File: config.mk
export PLATFORM = asap7
export DESIGN_NAME = led_pwm_bank
export DESIGN_NICKNAME = d
export VERILOG_FILES = /design/src/rtl/led_pwm_pkg.sv /design/src/rtl/led_pwm_channel.sv /design/src/rtl/led_pwm_bank.sv
export SDC_FILE = /design/constraint.sdc
export NUM_CORES = 1
export LEC_CHECK = 0
export ABC_AREA = 1
export ABC_CLOCK_PERIOD_IN_PS = 910
export BUFFER_PORTS_ARGS = -buffer_cell BUFx2_ASAP7_75t_R
export CAP_MARGIN = 20
export CORE_UTILIZATION = 35
export CORNER = TC
export DETAILED_ROUTE_END_ITERATION = 10
export PLACE_DENSITY = 0.52
export REMOVE_ABC_BUFFERS = 1
export SLEW_MARGIN = 10
export SYNTH_ARGS = -nofsm -noshare
export SYNTH_HDL_FRONTEND = slang
export SYNTH_SLANG_ARGS = --single-unit
File: constraint.sdc
# times in ps, capacitances in fF
create_clock -name io_mainClk -period 910 [get_ports io_mainClk]
set_clock_uncertainty 20 [all_clocks]
set_input_delay 91 -clock io_mainClk [delete_from_list [all_inputs] [get_ports io_mainClk]]
set_output_delay 91 -clock io_mainClk [all_outputs]
set_load 0.5 [all_outputs]
File: src/rtl/led_pwm_pkg.sv
// Shared types and helpers for the LED PWM bank: channel mode encoding and
// the channel-index width.
package led_pwm_pkg;

  typedef enum logic [1:0] {
    MODE_OFF   = 2'd0,
    MODE_ON    = 2'd1,
    MODE_PWM   = 2'd2,
    MODE_BLINK = 2'd3
  } led_mode_e;

  function automatic int unsigned chan_idx_width(input int unsigned n);
    return (n <= 1) ? 1 : $clog2(n);
  endfunction

endpackage

File: src/rtl/led_pwm_channel.sv
// One LED channel: active config, blink frame counter/phase and the
// registered PWM compare.
module led_pwm_channel
  import led_pwm_pkg::*;
#(
  parameter int unsigned PWM_WIDTH   = 8,
  parameter int unsigned BLINK_WIDTH = 8
) (
  input  logic                   clk_i,
  input  logic                   rst_ni,
  input  logic                   frame_edge_i,
  input  logic                   apply_i,
  input  led_mode_e              mode_i,
  input  logic [PWM_WIDTH-1:0]   duty_i,
  input  logic [BLINK_WIDTH-1:0] blink_i,
  input  logic [PWM_WIDTH-1:0]   cnt_i,
  output logic                   led_o
);

  led_mode_e              mode_q;
  logic [PWM_WIDTH-1:0]   duty_q;
  logic [BLINK_WIDTH-1:0] blink_q;
  logic [BLINK_WIDTH-1:0] fcnt_q, fcnt_d;
  logic                   phase_q, phase_d;
  logic                   led_q, led_d;

  always_comb begin
    fcnt_d  = fcnt_q;
    phase_d = phase_q;
    // blink=0 pins the phase on so BLINK degenerates to plain PWM
    if (mode_q == MODE_BLINK) begin
      if (blink_q == '0) begin
        fcnt_d  = '0;
        phase_d = 1'b1;
      end else if (fcnt_q == blink_q - BLINK_WIDTH'(1)) begin
        fcnt_d  = '0;
        phase_d = ~phase_q;
      end else begin
        fcnt_d = fcnt_q + BLINK_WIDTH'(1);
      end
    end
  end

  always_comb begin
    led_d = 1'b0;
    unique case (mode_q)
      MODE_OFF:   led_d = 1'b0;
      MODE_ON:    led_d = 1'b1;
      MODE_PWM:   led_d = (cnt_i < duty_q);
      MODE_BLINK: led_d = (cnt_i < duty_q) && phase_q;
      default:    led_d = 1'b0;
    endcase
  end

  always_ff @(posedge clk_i) begin
    if (!rst_ni) begin
      mode_q  <= MODE_OFF;
      duty_q  <= '0;
      blink_q <= '0;
      fcnt_q  <= '0;
      phase_q <= 1'b1;
      led_q   <= 1'b0;
    end else begin
      led_q <= led_d;
      if (frame_edge_i) begin
        if (apply_i) begin
          mode_q  <= mode_i;
          duty_q  <= duty_i;
          blink_q <= blink_i;
          fcnt_q  <= '0;
          phase_q <= 1'b1;
        end else begin
          fcnt_q  <= fcnt_d;
          phase_q <= phase_d;
        end
      end
    end
  end

  assign led_o = led_q;

endmodule

File: src/rtl/led_pwm_bank.sv
// Bank of PWM/blink LED channels sharing one prescaler and PWM counter.
// Config writes are staged and applied only at frame boundaries.
module led_pwm_bank
  import led_pwm_pkg::*;
#(
  parameter int unsigned CHANNELS    = 8,
  parameter int unsigned PWM_WIDTH   = 8,
  parameter int unsigned PRESCALE    = 16,
  parameter int unsigned BLINK_WIDTH = 8
) (
  input  logic                                  io_mainClk,
  input  logic                                  io_resetn,
  input  logic                                  io_cfg_valid,
  output logic                                  io_cfg_ready,
  input  logic [chan_idx_width(CHANNELS)-1:0]   io_cfg_channel,
  input  logic [1:0]                            io_cfg_mode,
  input  logic [PWM_WIDTH-1:0]                  io_cfg_duty,
  input  logic [BLINK_WIDTH-1:0]                io_cfg_blink,
  output logic [CHANNELS-1:0]                   io_led,
  output logic                                  io_frame
);

  localparam int unsigned CW    = chan_idx_width(CHANNELS);
  localparam int unsigned PRE_W = (PRESCALE > 1) ? $clog2(PRESCALE) : 1;

  logic [PRE_W-1:0]       pre_q;
  logic [PWM_WIDTH-1:0]   cnt_q;
  logic                   frame_q;
  logic                   pend_q;
  logic [CW-1:0]          stage_ch_q;
  led_mode_e              stage_mode_q;
  logic [PWM_WIDTH-1:0]   stage_duty_q;
  logic [BLINK_WIDTH-1:0] stage_blink_q;

  logic tick, boundary, accept;

  assign tick     = (pre_q == PRE_W'(PRESCALE - 1));
  assign boundary = tick && (cnt_q == '1);
  assign accept   = io_cfg_valid && !pend_q;

  // A write accepted on the boundary cycle has pend_q=0, so it cannot be
  // applied until the following boundary.
  always_ff @(posedge io_mainClk) begin
    if (!io_resetn) begin
      pre_q         <= '0;
      cnt_q         <= '0;
      frame_q       <= 1'b0;
      pend_q        <= 1'b0;
      stage_ch_q    <= '0;
      stage_mode_q  <= MODE_OFF;
      stage_duty_q  <= '0;
      stage_blink_q <= '0;
    end else begin
      pre_q   <= tick ? '0 : pre_q + PRE_W'(1);
      if (tick) cnt_q <= cnt_q + PWM_WIDTH'(1);
      frame_q <= boundary;
      if (accept) begin
        pend_q        <= 1'b1;
        stage_ch_q    <= io_cfg_channel;
        stage_mode_q  <= led_mode_e'(io_cfg_mode);
        stage_duty_q  <= io_cfg_duty;
        stage_blink_q <= io_cfg_blink;
      end else if (boundary) begin
        pend_q <= 1'b0;
      end
    end
  end

  for (genvar i = 0; i < CHANNELS; i++) begin : g_ch
    led_pwm_channel #(
      .PWM_WIDTH  (PWM_WIDTH),
      .BLINK_WIDTH(BLINK_WIDTH)
    ) u_ch (
      .clk_i       (io_mainClk),
      .rst_ni      (io_resetn),
      .frame_edge_i(boundary),
      .apply_i     (pend_q && (stage_ch_q == CW'(i))),
      .mode_i      (stage_mode_q),
      .duty_i      (stage_duty_q),
      .blink_i     (stage_blink_q),
      .cnt_i       (cnt_q),
      .led_o       (io_led[i])
    );
  end

  assign io_cfg_ready = !pend_q;
  assign io_frame     = frame_q;

endmodule

Yosys cells after proc, flatten, opt, wreduce, memory -nomap -nowiden
Index checks and enable logic that the tools add are counted.
{"block": "classes", "addsub": 18, "mux": 74, "order_cmp": 8, "eq_ne": 41, "n_reduce_logical": 78, "n_bitwise": 9}
{"op": "$mux W8", "n": 32}
{"op": "$add A8 B1 Y8 const B", "n": 9}
{"op": "$eq A8 B8 Y1", "n": 8}
{"op": "$logic_not A8 Y1", "n": 8}
{"op": "$lt A8 B8 Y1", "n": 8}
{"op": "$sub A8 B1 Y8 const B", "n": 8}
{"op": "$mux W1", "n": 34}
{"op": "$eq A2 B2 Y1 const B", "n": 16}
{"op": "$pmux W1 S4", "n": 8}
{"op": "$reduce_and A2 Y1", "n": 16}
{"op": "$reduce_and A3 Y1", "n": 8}
{"op": "$reduce_bool A3 Y1", "n": 8}
{"op": "$logic_and A1 B1 Y1", "n": 18}
{"op": "$reduce_bool A2 Y1", "n": 9}
{"op": "$eq A2 B1 Y1 const B", "n": 8}
{"op": "$logic_not A2 Y1", "n": 8}
{"op": "$eq A3 B3 Y1 const B", "n": 4}
{"op": "$not A1 Y1", "n": 9}
{"op": "$eq A8 B8 Y1 const B", "n": 1}
{"op": "$eq A3 B2 Y1 const B", "n": 2}
{"op": "$add A4 B1 Y4 const B", "n": 1}
{"op": "$eq A4 B4 Y1 const B", "n": 1}
{"op": "$eq A3 B1 Y1 const B", "n": 1}
{"op": "$logic_not A3 Y1", "n": 1}
{"op": "2 further kinds", "n": 2}
{"block": "totals", "reg_bits": 259, "output_inout_bits": 10, "wordCells": 284}

Logic depth before layout (Yosys ltp)
Gate-level depths: netlist (run 1).
{"block": "logic_depth", "word_depth": 6, "mapped_depth": 13, "ltp_nobuf": 13}

Cells and area by module
A second synthesis (run 1) with hierarchy kept.
{"block": "unflattened", "cells_unflattened": 1741, "hier_area_um2": 223.147}
{"mod": "led_pwm_channel", "instances": 8, "cells_per_inst": 195, "seq_area_each_um2": 8.165, "area_each_um2": 24.932}
{"mod": "led_pwm_bank", "instances": 1, "cells_per_inst": 181, "seq_area_each_um2": 10.206, "area_each_um2": 23.692}

Worst setup path before layout (run 1)
OpenSTA, ideal clock, no wires.
{"block": "synth_timing", "kind": "register -> register", "start": "register g_ch[6].u_ch.blink_q[0]", "end": "register g_ch[6].u_ch.fcnt_q[1]", "synth_period_minus_slack_ps": 344.0, "slack_ps": 566.0, "path_stages_with_launch": 12, "setup_time_ps": 20.6, "arrival_ps": 303.4, "cell_sequence": "DFFHQNx1 > NAND2x2 > NOR2x2 > NAND3x1 > NOR2x1 > NOR2x1 > OAI21x1 > NAND2x1 > NOR3x1 > OAI21x1 > NAND2x2 > NOR2x1"}
{"block": "synth_between", "elab_chain_len": 6, "word_cells_on_any_way": 7}
{"element": "start, declared", "line_no": "led_pwm_channel.sv:22", "text": "logic [BLINK_WIDTH-1:0] blink_q;"}
{"element": "start signal, assigned", "line_no": "led_pwm_channel.sv:69", "text": "blink_q <= blink_i;"}
{"element": "$sub A8 B1 Y8", "line_no": "led_pwm_channel.sv:35", "text": "end else if (fcnt_q == blink_q - BLINK_WIDTH'(1)) begin"}
{"element": "$eq A8 B8 Y1", "line_no": "led_pwm_channel.sv:35"}
{"element": "$mux W8", "line_no": "led_pwm_channel.sv:35"}
{"element": "$mux W8 *", "line_no": "led_pwm_channel.sv:32", "text": "if (blink_q == '0) begin"}
{"element": "$mux W8 *", "line_no": "led_pwm_channel.sv:31", "text": "if (mode_q == MODE_BLINK) begin"}
{"element": "$mux W8 *", "line_no": "led_pwm_channel.sv:66", "text": "if (apply_i) begin"}
{"element": "end signal, assigned", "line_no": "led_pwm_channel.sv:73", "text": "fcnt_q <= fcnt_d;"}
{"element": "end, declared", "line_no": "led_pwm_channel.sv:23", "text": "logic [BLINK_WIDTH-1:0] fcnt_q, fcnt_d;"}
Mark *: on every way between the ends. The rest lies on a longest branch, timed or not. The select of a mux whose other input is x is not followed.
A chain may end at the register's enable or synchronous reset.

Final worst setup path (run 1)
{"block": "layout_timing", "start": "register cnt_q[2]", "end": "register g_ch[2].u_ch.fcnt_q[5]"}
{"block": "layout_between", "elab_chain_len": 3}
{"element": "start, declared", "line_no": "led_pwm_bank.sv:27", "text": "logic [PWM_WIDTH-1:0] cnt_q;"}
{"element": "start signal, assigned", "line_no": "led_pwm_bank.sv:55", "text": "if (tick) cnt_q <= cnt_q + PWM_WIDTH'(1);"}
{"element": "$eq A8 B8 Y1", "line_no": "led_pwm_bank.sv:38", "text": "assign boundary = tick && (cnt_q == '1);"}
{"element": "$logic_and A1 B1 Y1", "line_no": "led_pwm_bank.sv:38"}
{"element": "$reduce_and A2 Y1 (no line)"}
{"element": "end signal, assigned", "line_no": "led_pwm_channel.sv:73"}
{"element": "end, declared", "line_no": "led_pwm_channel.sv:23"}
No other way between the ends.

==> impl_results.md, run 1 <==
* Post-place setup slack at 434 ps
* Layout area overhead at 3.55%
* FF-to-FF setup slack at 434 ps
* Syn. warnings at 1
* Nets at 1631
* Ant diodes at 0
* TritonRoute pass-1 iters at 4
* Sequential-to-total area share from yosys stat at 35.4%
* RSZ-0062 raised after global routing: no
* CTS Buf Count at 18
* Max-Cap Viols at 0
* Rows at 91
* Final hold viol count at 0
* Final HPWL DP at 2750 µm
* Worst Path Arrival at 528 ps
* Status: complete, no violations
* Crit. End Element: register
* Most common cell after layout, fill and taps aside: DFFHQNx1
* Sink Count at 259
* Worst Path Required at 962 ps
* Core box area at 605 µm²
* Rel. slew slack at 15.6%
* RR Endpoint: g_ch[2].u_ch.fcnt_q[5]
* Worst-margin pin slew at 270 ps
* Die Y at 26.7 µm
* Int Power at 0.504 mW
* CTS root buf: BUFx8
* CP startpoint: cnt_q[2]
* Yosys reg bits at 259
* Fmax at 2100 MHz
* Grt ovf at 0
* Max-slew violation count at 0
* Part of the power in the clock network at 43.1%
* Die area at 712 µm²
* Final setup margin at 434 ps
* CTS tree: done
* Initial Util at 35.2%
* Share of cells above drive strength 1 at 29.6%
* WL per Instance at 2.26 µm
* Vias per inst at 7.23
* Peak supply drop at 0.00151 V
* Routed WL at 4060 µm
* Die X at 26.7 µm
* Mapped Cells at 1631
* Tmin final at 476 ps
* Startpoint types: register
* Tot GR Track Use at 6.81%
* Via count at 12996
* Setup bufs post-CTS at 0
* Pin count of the biggest net entering global routing at 119
* Unique cell type count in the Yosys netlist at 42
* Total negative slack at 0 ps
* Logic pwr share at 4.5%
* Routability Congestion at 0.538
* Worst skew pair latency at 88 ps
* Reg power frac at 52.4%
* Hold Path Class: in2reg
* CTS clk-pin slew, worst paths at 17 ps
* I/O Buffers at 33
* Capture point of the worst path: g_ch[2].u_ch.fcnt_q[5]
* First-pass GRT wire length at 6270 µm
* H-tree depth at 1
* Setup CP Type: reg2reg
* P_sw at 0.151 mW
* Reg2Reg Launch Point: cnt_q[2]
* Mapped cell area at 213 µm²
* Worst Path Max Fanout at 24
* Vias in the first global route at 11815
* Sw Ratio at 23.0%
* Setup violators final at 0
* Tcrit/Tclk final at 52.3%
* Final ANT Viol Nets at 0
* Pwr dens at 2970 nW/µm²
* Post-route DRC violation count at 0
* Max clock buf depth at 3
* R2R depth at 8
* P_leak at 222 nW
* Detailed Route Iter0 Violations at 331
* Ports at 34
* Most frequent cells in the layout: DFFHQNx1, NAND2x1, INVx1
* Mean post-synth cell area at 0.131 µm²
==> cells in the mapped netlist <==
master,number,area [µm²]
INVx2,3,0.175
NAND2x2,14,2.04
MAJx2,11,1.44
NOR3x2,5,1.46
AND2x4,1,0.146
BUFx6f,15,2.19
OAI21x1,58,6.77
OA22x2,9,1.31
XOR2x2,104,16.7
OR3x1,16,1.40
BUFx4f,1,0.117
AND3x4,3,0.612
NOR2x2,6,0.875
AO22x1,10,1.31
AND4x1,1,0.102
INVx4,1,0.0875
NAND3x2,5,1.46
AOI211x1,3,0.525
XOR2x1,10,1.75
OAI22x1,9,1.31
BUFx3,10,0.875
AO21x1,48,4.20
NAND3x1,16,2.57
AND3x1,52,4.55
OR4x1,3,0.306
BUFx2,50,3.65
BUFx12f,3,0.787
AO32x1,5,0.583
NAND2x1,250,21.9
NOR3x1,4,0.642
OA211x2,146,17.0
INVx1,193,8.44
NOR2x1,151,13.2
XNOR2x2,13,2.08
OA21x2,61,6.23
OR2x2,11,0.962
AND2x2,21,1.84
OR2x6,1,0.175
AOI22x1,5,0.729
DFFHQNx1,259,75.5
AOI221x1,1,0.204
AOI21x1,43,5.02
==> stage by stage <==
stage	hold WS (ps)	instances	cell area, µm²	power (mW)	utilization, %
2_1_floorplan	41.7	1552	206	0.371	-
3_3_place_gp	43.3	1768	213	0.384	35.3
3_5_place_dp	44.0	1768	213	0.384	35.3
4_1_cts	1.34	1797	221	0.660	36.5
5_1_grt	0.0360	1798	221	0.670	36.5
6_report	5.29	1798	221	0.655	36.5
==> flip-flops by register name, summed over array words and instances, names as in the netlist <==
| name | cells |
|---|---|
| io_frame | 1 |
| g_ch.u_ch.duty_q | 64 |
| stage_mode_q | 2 |
| stage_duty_q | 8 |
| g_ch.u_ch.mode_q | 16 |
| pre_q | 4 |
| g_ch.u_ch.phase_q | 8 |
| g_ch.u_ch.blink_q | 64 |
| cnt_q | 8 |
| stage_blink_q | 8 |
| pend_q | 1 |
| stage_ch_q | 3 |
| g_ch.u_ch.fcnt_q | 64 |
| g_ch.u_ch.led_o | 8 |
==> layout make-up <==
class | instances | area, µm²
Tap cell | 182 | 5.31
Inverter | 197 | 8.70
Fill cell | 2858 | 384
Timing Repair Buffer | 35 | 2.65
Multi-Input combinational cell | 1096 | 121
Sequential cell | 259 | 75.5
Clock buffer | 24 | 6.52
Clock inverter | 5 | 0.700
==> metal layers <==
metal / wire (µm) / share of wire (%) / track usage (%) / up-vias
M7: 0 / 0 / 0 / -
M3: 1870 / 46 / 13.1 / 317
M5: 65 / 1.6 / 1.08 / 0
M2: 1950 / 48 / 18.1 / 7376
M4: 173 / 4.3 / 0.955 / 41
M1: - / - / - / 5262
M6: 0 / 0 / 0 / 0
==> logic make-up after synthesis <==
kind of cell | share of synthesized area (%)
DFF | 35.4
AOI/OAI and AO/OA | 21.2
buffers and inverters | 7.65
adders and majority gates | 0.677
xor gates and xnor gates | 9.62
and+or+nand+nor | 25.4
==> how the worst min path moves through the flow <==
stage,startpoint,to,cells after the start
4_1_cts,io_cfg_duty[4],stage_duty_q[4],2
5_1_grt,io_cfg_blink[4],stage_blink_q[4],2
3_3_place_gp,pre_q[0],pre_q[0],1
6_report,io_cfg_duty[4],stage_duty_q[4],2
3_5_place_dp,pre_q[3],pre_q[3],2
2_1_floorplan,pre_q[0],pre_q[0],1
==> power groups by stage <==
stage	Clock (mW)	Combinational [mW]	Sequential, mW
global route	0.296	0.0312	0.343
finish	0.282	0.0295	0.343
detailed placement	0	0.0297	0.354
floorplan	0	0.0169	0.354
CTS	0.287	0.0298	0.344
global placement	0	0.0296	0.354
==> worst max-delay path, stage by stage, from the launching register on <==
cell and delay (ps):
DFFHQNx1 81, INVx1 62, AND4x1 46, AND3x4 32
AND2x4 58, NAND2x1 60, OR3x1 50, XOR2x2 31
NOR2x1 9
==> timing repair <==
| action | CTS | global route |
|---|---|---|
| hold buffers | 0 | 1 |
| gates resized for setup | 0 | 0 |
| hold endpoints to repair | 0 | 1 |
No activity file was read; power rests on OpenSTA's default activity.
==> inputs of run 2 (changes only) <==
Settings changed: ABC_CLOCK_PERIOD_IN_PS 910 to 400, PLACE_DENSITY 0.52 to 0.54.
Clock period 910 ps to 400 ps, I/O delays scaled along.
==> run 2 against run 1 <==
Register-to-register slack worse by 410 ps. Non-clock buffer count up 113. Total power rose by 130%. Clock power is 140% higher. Clock-buffer cell count is 3 higher. Setup slack got worse by 410 ps. Critical path depth is 1 higher. Wire length rose by 0.27%.
==> impl_results.md, run 2 (synthesized netlist as in run 1, its figures left out) <==
* Status: complete, no violations
* Min Hold Slack at 6.80 ps
* Startpoint types: register
* Reg power frac at 50.8%
* Die X at 26.7 µm
* RSZ-0062 raised after global routing: no
* Pin count of the biggest net entering global routing at 47
* First-pass GRT wire length at 6430 µm
* Worst Path Max Fanout at 7
* Setup violators final at 0
* Max clock buf depth at 3
* Peak supply drop at 0.00285 V
* Routing usage on M3 at 14.4%
* Crit. End Element: register
* Most frequent cells in the layout: DFFHQNx1, NAND2x1, INVx1
* Vias per inst at 6.98
* TritonRoute pass-1 iters at 4
* Part of the power in the clock network at 43.9%
* CTS Buf Count at 18
* Ports at 34
* P_sw at 0.350 mW
* WL per Instance at 2.13 µm
* Most common cell after layout, fill and taps aside: DFFHQNx1
* Tot GR Track Use at 6.95%
* P_leak at 238 nW
* Worst Path Required at 450 ps
* Final ANT Viol Nets at 0
* Grt M2 use at 17.2%
* Core box area at 605 µm²
* Nets at 1744
* Die Y at 26.7 µm
* Max-Cap Viols at 0
* Post-route DRC violation count at 0
* Routability Congestion at 0.557
* Initial Util at 35.2%
* Pwr dens at 6660 nW/µm²
* Rel. slew slack at 65.3%
* Layout area overhead at 8.25%
* Tmin final at 377 ps
* Final hold viol count at 0
* Final core occ at 38.1%
* Biggest regs: g_ch.u_ch.blink_q (64), g_ch.u_ch.duty_q (64), g_ch.u_ch.fcnt_q (64)
* Share of cells above drive strength 1 at 34.4%
* CTS root buf: BUFx8
* Logic pwr share at 5.3%
* Reg2Reg Launch Point: stage_ch_q[1]
* Worst skew pair latency at 91 ps
* Die area at 712 µm²
* I/O Buffers at 33
* Vias in the first global route at 12517
* Via count at 13352
* CTS clk-pin slew, worst paths at 16 ps
* H-tree depth at 1
* Ant diodes at 0
* Worst-margin pin slew at 111 ps
* Start point of the worst min-delay path: io_cfg_duty[2]
* Setup CP Type: reg2reg
* Worst Path Arrival at 426 ps
* Grt ovf at 0
* Routed WL at 4070 µm
* Final HPWL DP at 2920 µm
* Hold Path Class: in2reg
* Sink Count at 259
* Max-slew violation count at 0
* CP startpoint: stage_ch_q[1]
* Capture point of the worst path: g_ch[6].u_ch.fcnt_q[3]
* Fmax at 2650 MHz
* GRT busiest layer: M2
* FF-to-FF setup slack at 23 ps
* Rows at 91
* RR Endpoint: g_ch[6].u_ch.fcnt_q[3]
* M4 Usage GRT at 1.06%
* Total negative slack at 0 ps
* R2R depth at 9
* Detailed Route Iter0 Violations at 295
* Int Power at 1.19 mW
* Tcrit/Tclk final at 94.2%
* CTS tree: done
* Sw Ratio at 22.8%
run 2: changes by cell type in the layout (fill, tap and decap cells not counted), moves of 2 or more:
| cell | delta |
|---|---|
| BUFx6f | +7 |
| INVx3 | -2 |
| BUFx2 | +66 |
| BUFx3 | +38 |
| BUFx10 | +3 |
| BUFx4f | +2 |
run 2: cell type report:
cell class | instances | area (µm²)
sequential | 259 | 75.5
clock inverter | 5 | 0.714
tap | 182 | 5.31
timing repair buffer | 148 | 12.1
fill | 2885 | 374
inverter | 197 | 8.70
multi-input combinational | 1096 | 121
clock buffer | 27 | 7.09
run 2: stage by stage:
stage | cells | setup slack (ps) | instance area, µm² | power (mW)
detailed placement | 1814 | 25.6 | 218 | 0.875
finish | 1914 | 23.3 | 231 | 1.54
floorplan | 1552 | -25.0 | 206 | 0.844
global route | 1914 | 7.32 | 231 | 1.57
CTS | 1914 | 23.4 | 231 | 1.55
global placement | 1814 | 25.9 | 218 | 0.875
run 2: worst min-delay path by stage:
stage,end,slack [ps],cells past startpoint
after floorplan,cnt_q[6],23,1
after global placement,pre_q[0],43,1
after detailed placement,pre_q[0],44,1
after CTS,stage_duty_q[0],1,5
after global routing,stage_blink_q[1],1,5
final,stage_duty_q[2],7,5
run 2: timing repair:
item	4_1_cts	5_1_grt
endpoints found under the hold margin	27	0
setup buffers	0	0
hold buffers	68	0
resized for setup	0	0
run 2: critical path: stages, from the launching register on:
cell and delay (ps):
DFFHQNx1 65, INVx1 30, AND3x1 49, AO21x1 36, AND3x1 45, BUFx3 34, NAND2x1 14, OA21x2 25
AO21x1 23, NOR2x1 10
run 2: layer usage:
metal,wire (µm),vias to the layer above
M2,1820,7443
M1,-,5490
M4,197,47
M3,2000,372
M5,55,0
M6,0,0
M7,0,-
run 2: power by group through the flow:
stage	Sequential, mW	Combinational (mW)	Clock, mW
final	0.781	0.0818	0.675
after global routing	0.779	0.0865	0.705
after detailed placement	0.806	0.0692	0
after floorplan	0.806	0.0382	0
after CTS	0.782	0.0827	0.683
after global placement	0.806	0.0690	0
==> inputs of run 3 (changes only) <==
Settings changed: CTS_BUF_LIST from default to BUFx2_ASAP7_75t_R.
==> run 3 against run 2 <==
Critical path depth stayed put. First-iteration DRC count down 6.1%. Cell area is 0.66% higher. Register-to-register slack lost 4 ps. Total power decreased by 13%. Largest cell class unchanged. Sequential share of layout area shrank 0.22 points. Combinational power is 9.7% higher. Worst hold slack better by 11 ps. Wire length increased by 2.7%.
==> impl_results.md, run 3 (synthesized netlist as in run 1, its figures left out) <==
* Pin count of the biggest net entering global routing at 47
* Via count at 13793
* I/O Buffers at 33
* Routed WL at 4180 µm
* Max-Cap Viols at 0
* Tot GR Track Use at 7.22%
* Vias in the first global route at 13033
* Setup bufs post-CTS at 0
* Die X at 26.7 µm
* Biggest regs: g_ch.u_ch.blink_q (64), g_ch.u_ch.duty_q (64), g_ch.u_ch.fcnt_q (64)
* CTS Buf Count at 49
* Final ANT Viol Nets at 0
* Nets at 1820
* Peak supply drop at 0.00167 V
* Worst Path Arrival at 449 ps
* Fillers at 2900
* Pwr dens at 5770 nW/µm²
* Startpoint types: register
* Worst skew pair latency at 108 ps
* Final core occ at 38.4%
* Worst-margin pin slew at 108 ps
* CTS tree: done
* Status: complete, no violations
* Crit. End Element: register
* Placed insts at 1814
* Ports at 34
* Placed Area at 218 µm²
* Core box area at 605 µm²
* Rows at 91
* Finished Cell Area at 232 µm²
* Tmin final at 381 ps
* Hold Path Class: in2reg
* Sink Count at 259
* Most frequent cells in the layout: DFFHQNx1, NAND2x1, BUFx2
* H-tree depth at 2
* Post-route DRC violation count at 0
* Post-place setup slack at 25.6 ps
* Detailed Route Iter0 Violations at 277
* Setup CP Type: reg2reg
* Fmax at 2620 MHz
* Final HPWL DP at 2920 µm
* Share of cells above drive strength 1 at 37.9%
* Max-slew violation count at 0
* First-pass GRT wire length at 6620 µm
* P_leak at 235 nW
* Final setup margin at 19.0 ps
* Setup violators final at 0
* Final hold viol count at 0
* Post-route insts no fill at 2013
* Die Y at 26.7 µm
* Worst Path Max Fanout at 7
* Worst Path Required at 468 ps
* TritonRoute pass-1 iters at 4
* Most common cell after layout, fill and taps aside: DFFHQNx1
* Ant diodes at 0
* Tcrit/Tclk final at 95.3%
* RSZ-0062 raised after global routing: no
* CTS root buf: BUFx2
* WL per Instance at 2.08 µm
* Power, Total at 1.34 mW
* Min Hold Slack at 17.9 ps
* CTS clk-pin slew, worst paths at 25 ps
* Max clock buf depth at 3
* Total negative slack at 0 ps
* Vias per inst at 6.85
* Die area at 712 µm²
* Grt ovf at 0
* Layout area overhead at 8.96%
* Routability Congestion at 0.557
* Initial Util at 35.2%
* Rel. slew slack at 66.3%
run 3: cell count changes in the layout (fill, tap and decap cells not counted), sizes merged:
| cell | before | now |
|---|---|---|
| CKINVDC | 1 | 0 |
| BUF | 175 | 262 |
| INV | 201 | 214 |
run 3: area by class of cell:
cell class,count,area [µm²],area share (%)
clock inverters,17,1.02,0.439
repair buffers,193,15.4,6.61
clock buffers,69,5.03,2.17
inverters,197,8.70,3.75
flip-flops and latches,259,75.5,32.5
well taps,182,5.31,2.28
multi-input cells,1096,121,52.2
run 3: worst max-delay path, cell delays in order (launching register included):
cell and delay [ps]:
DFFHQNx1 68, INVx1 30, AND3x1 50, AO21x1 36, AND3x1 45, BUFx3 34, NAND2x1 14, OA21x2 25
AO21x1 23, NOR2x1 10
run 3: power breakdown:
part | leakage (nW) | internal, mW | switching, mW | total, mW
logic | 172 | 0.0379 | 0.0517 | 0.0897
clock network | 5.63 | 0.180 | 0.299 | 0.479
registers | 56.7 | 0.770 | 0.00320 | 0.773
total | 235 | 0.988 | 0.354 | 1.34
run 3: routing by layer:
| metal | vias up | routed length [µm] | track usage (%) |
|---|---|---|---|
| M7 | - | 0 | 0 |
| M6 | 0 | 0 | 0 |
| M5 | 0 | 106 | 1.68 |
| M4 | 91 | 216 | 1.43 |
| M3 | 404 | 2030 | 14.6 |
| M2 | 7632 | 1830 | 17.4 |
| M1 | 5666 | - | - |
run 3: repair_timing:
| action | 4_1_cts | 5_1_grt |
|---|---|---|
| gates resized for setup | 0 | 0 |
| hold buffers | 110 | 3 |
| hold endpoints to repair | 67 | 3 |
| endpoints found under the setup margin | 0 | 0 |
run 3: path summary, 6_finish.rpt:
path	end	cells after the start	slack (ps)	start
max reg2reg	g_ch[6].u_ch.fcnt_q[3]	9	19	stage_ch_q[1]
min reg2reg	pre_q[0]	1	44	pre_q[0]
min	stage_duty_q[3]	7	18	io_cfg_duty[3]
max	g_ch[6].u_ch.fcnt_q[3]	9	19	stage_ch_q[1]
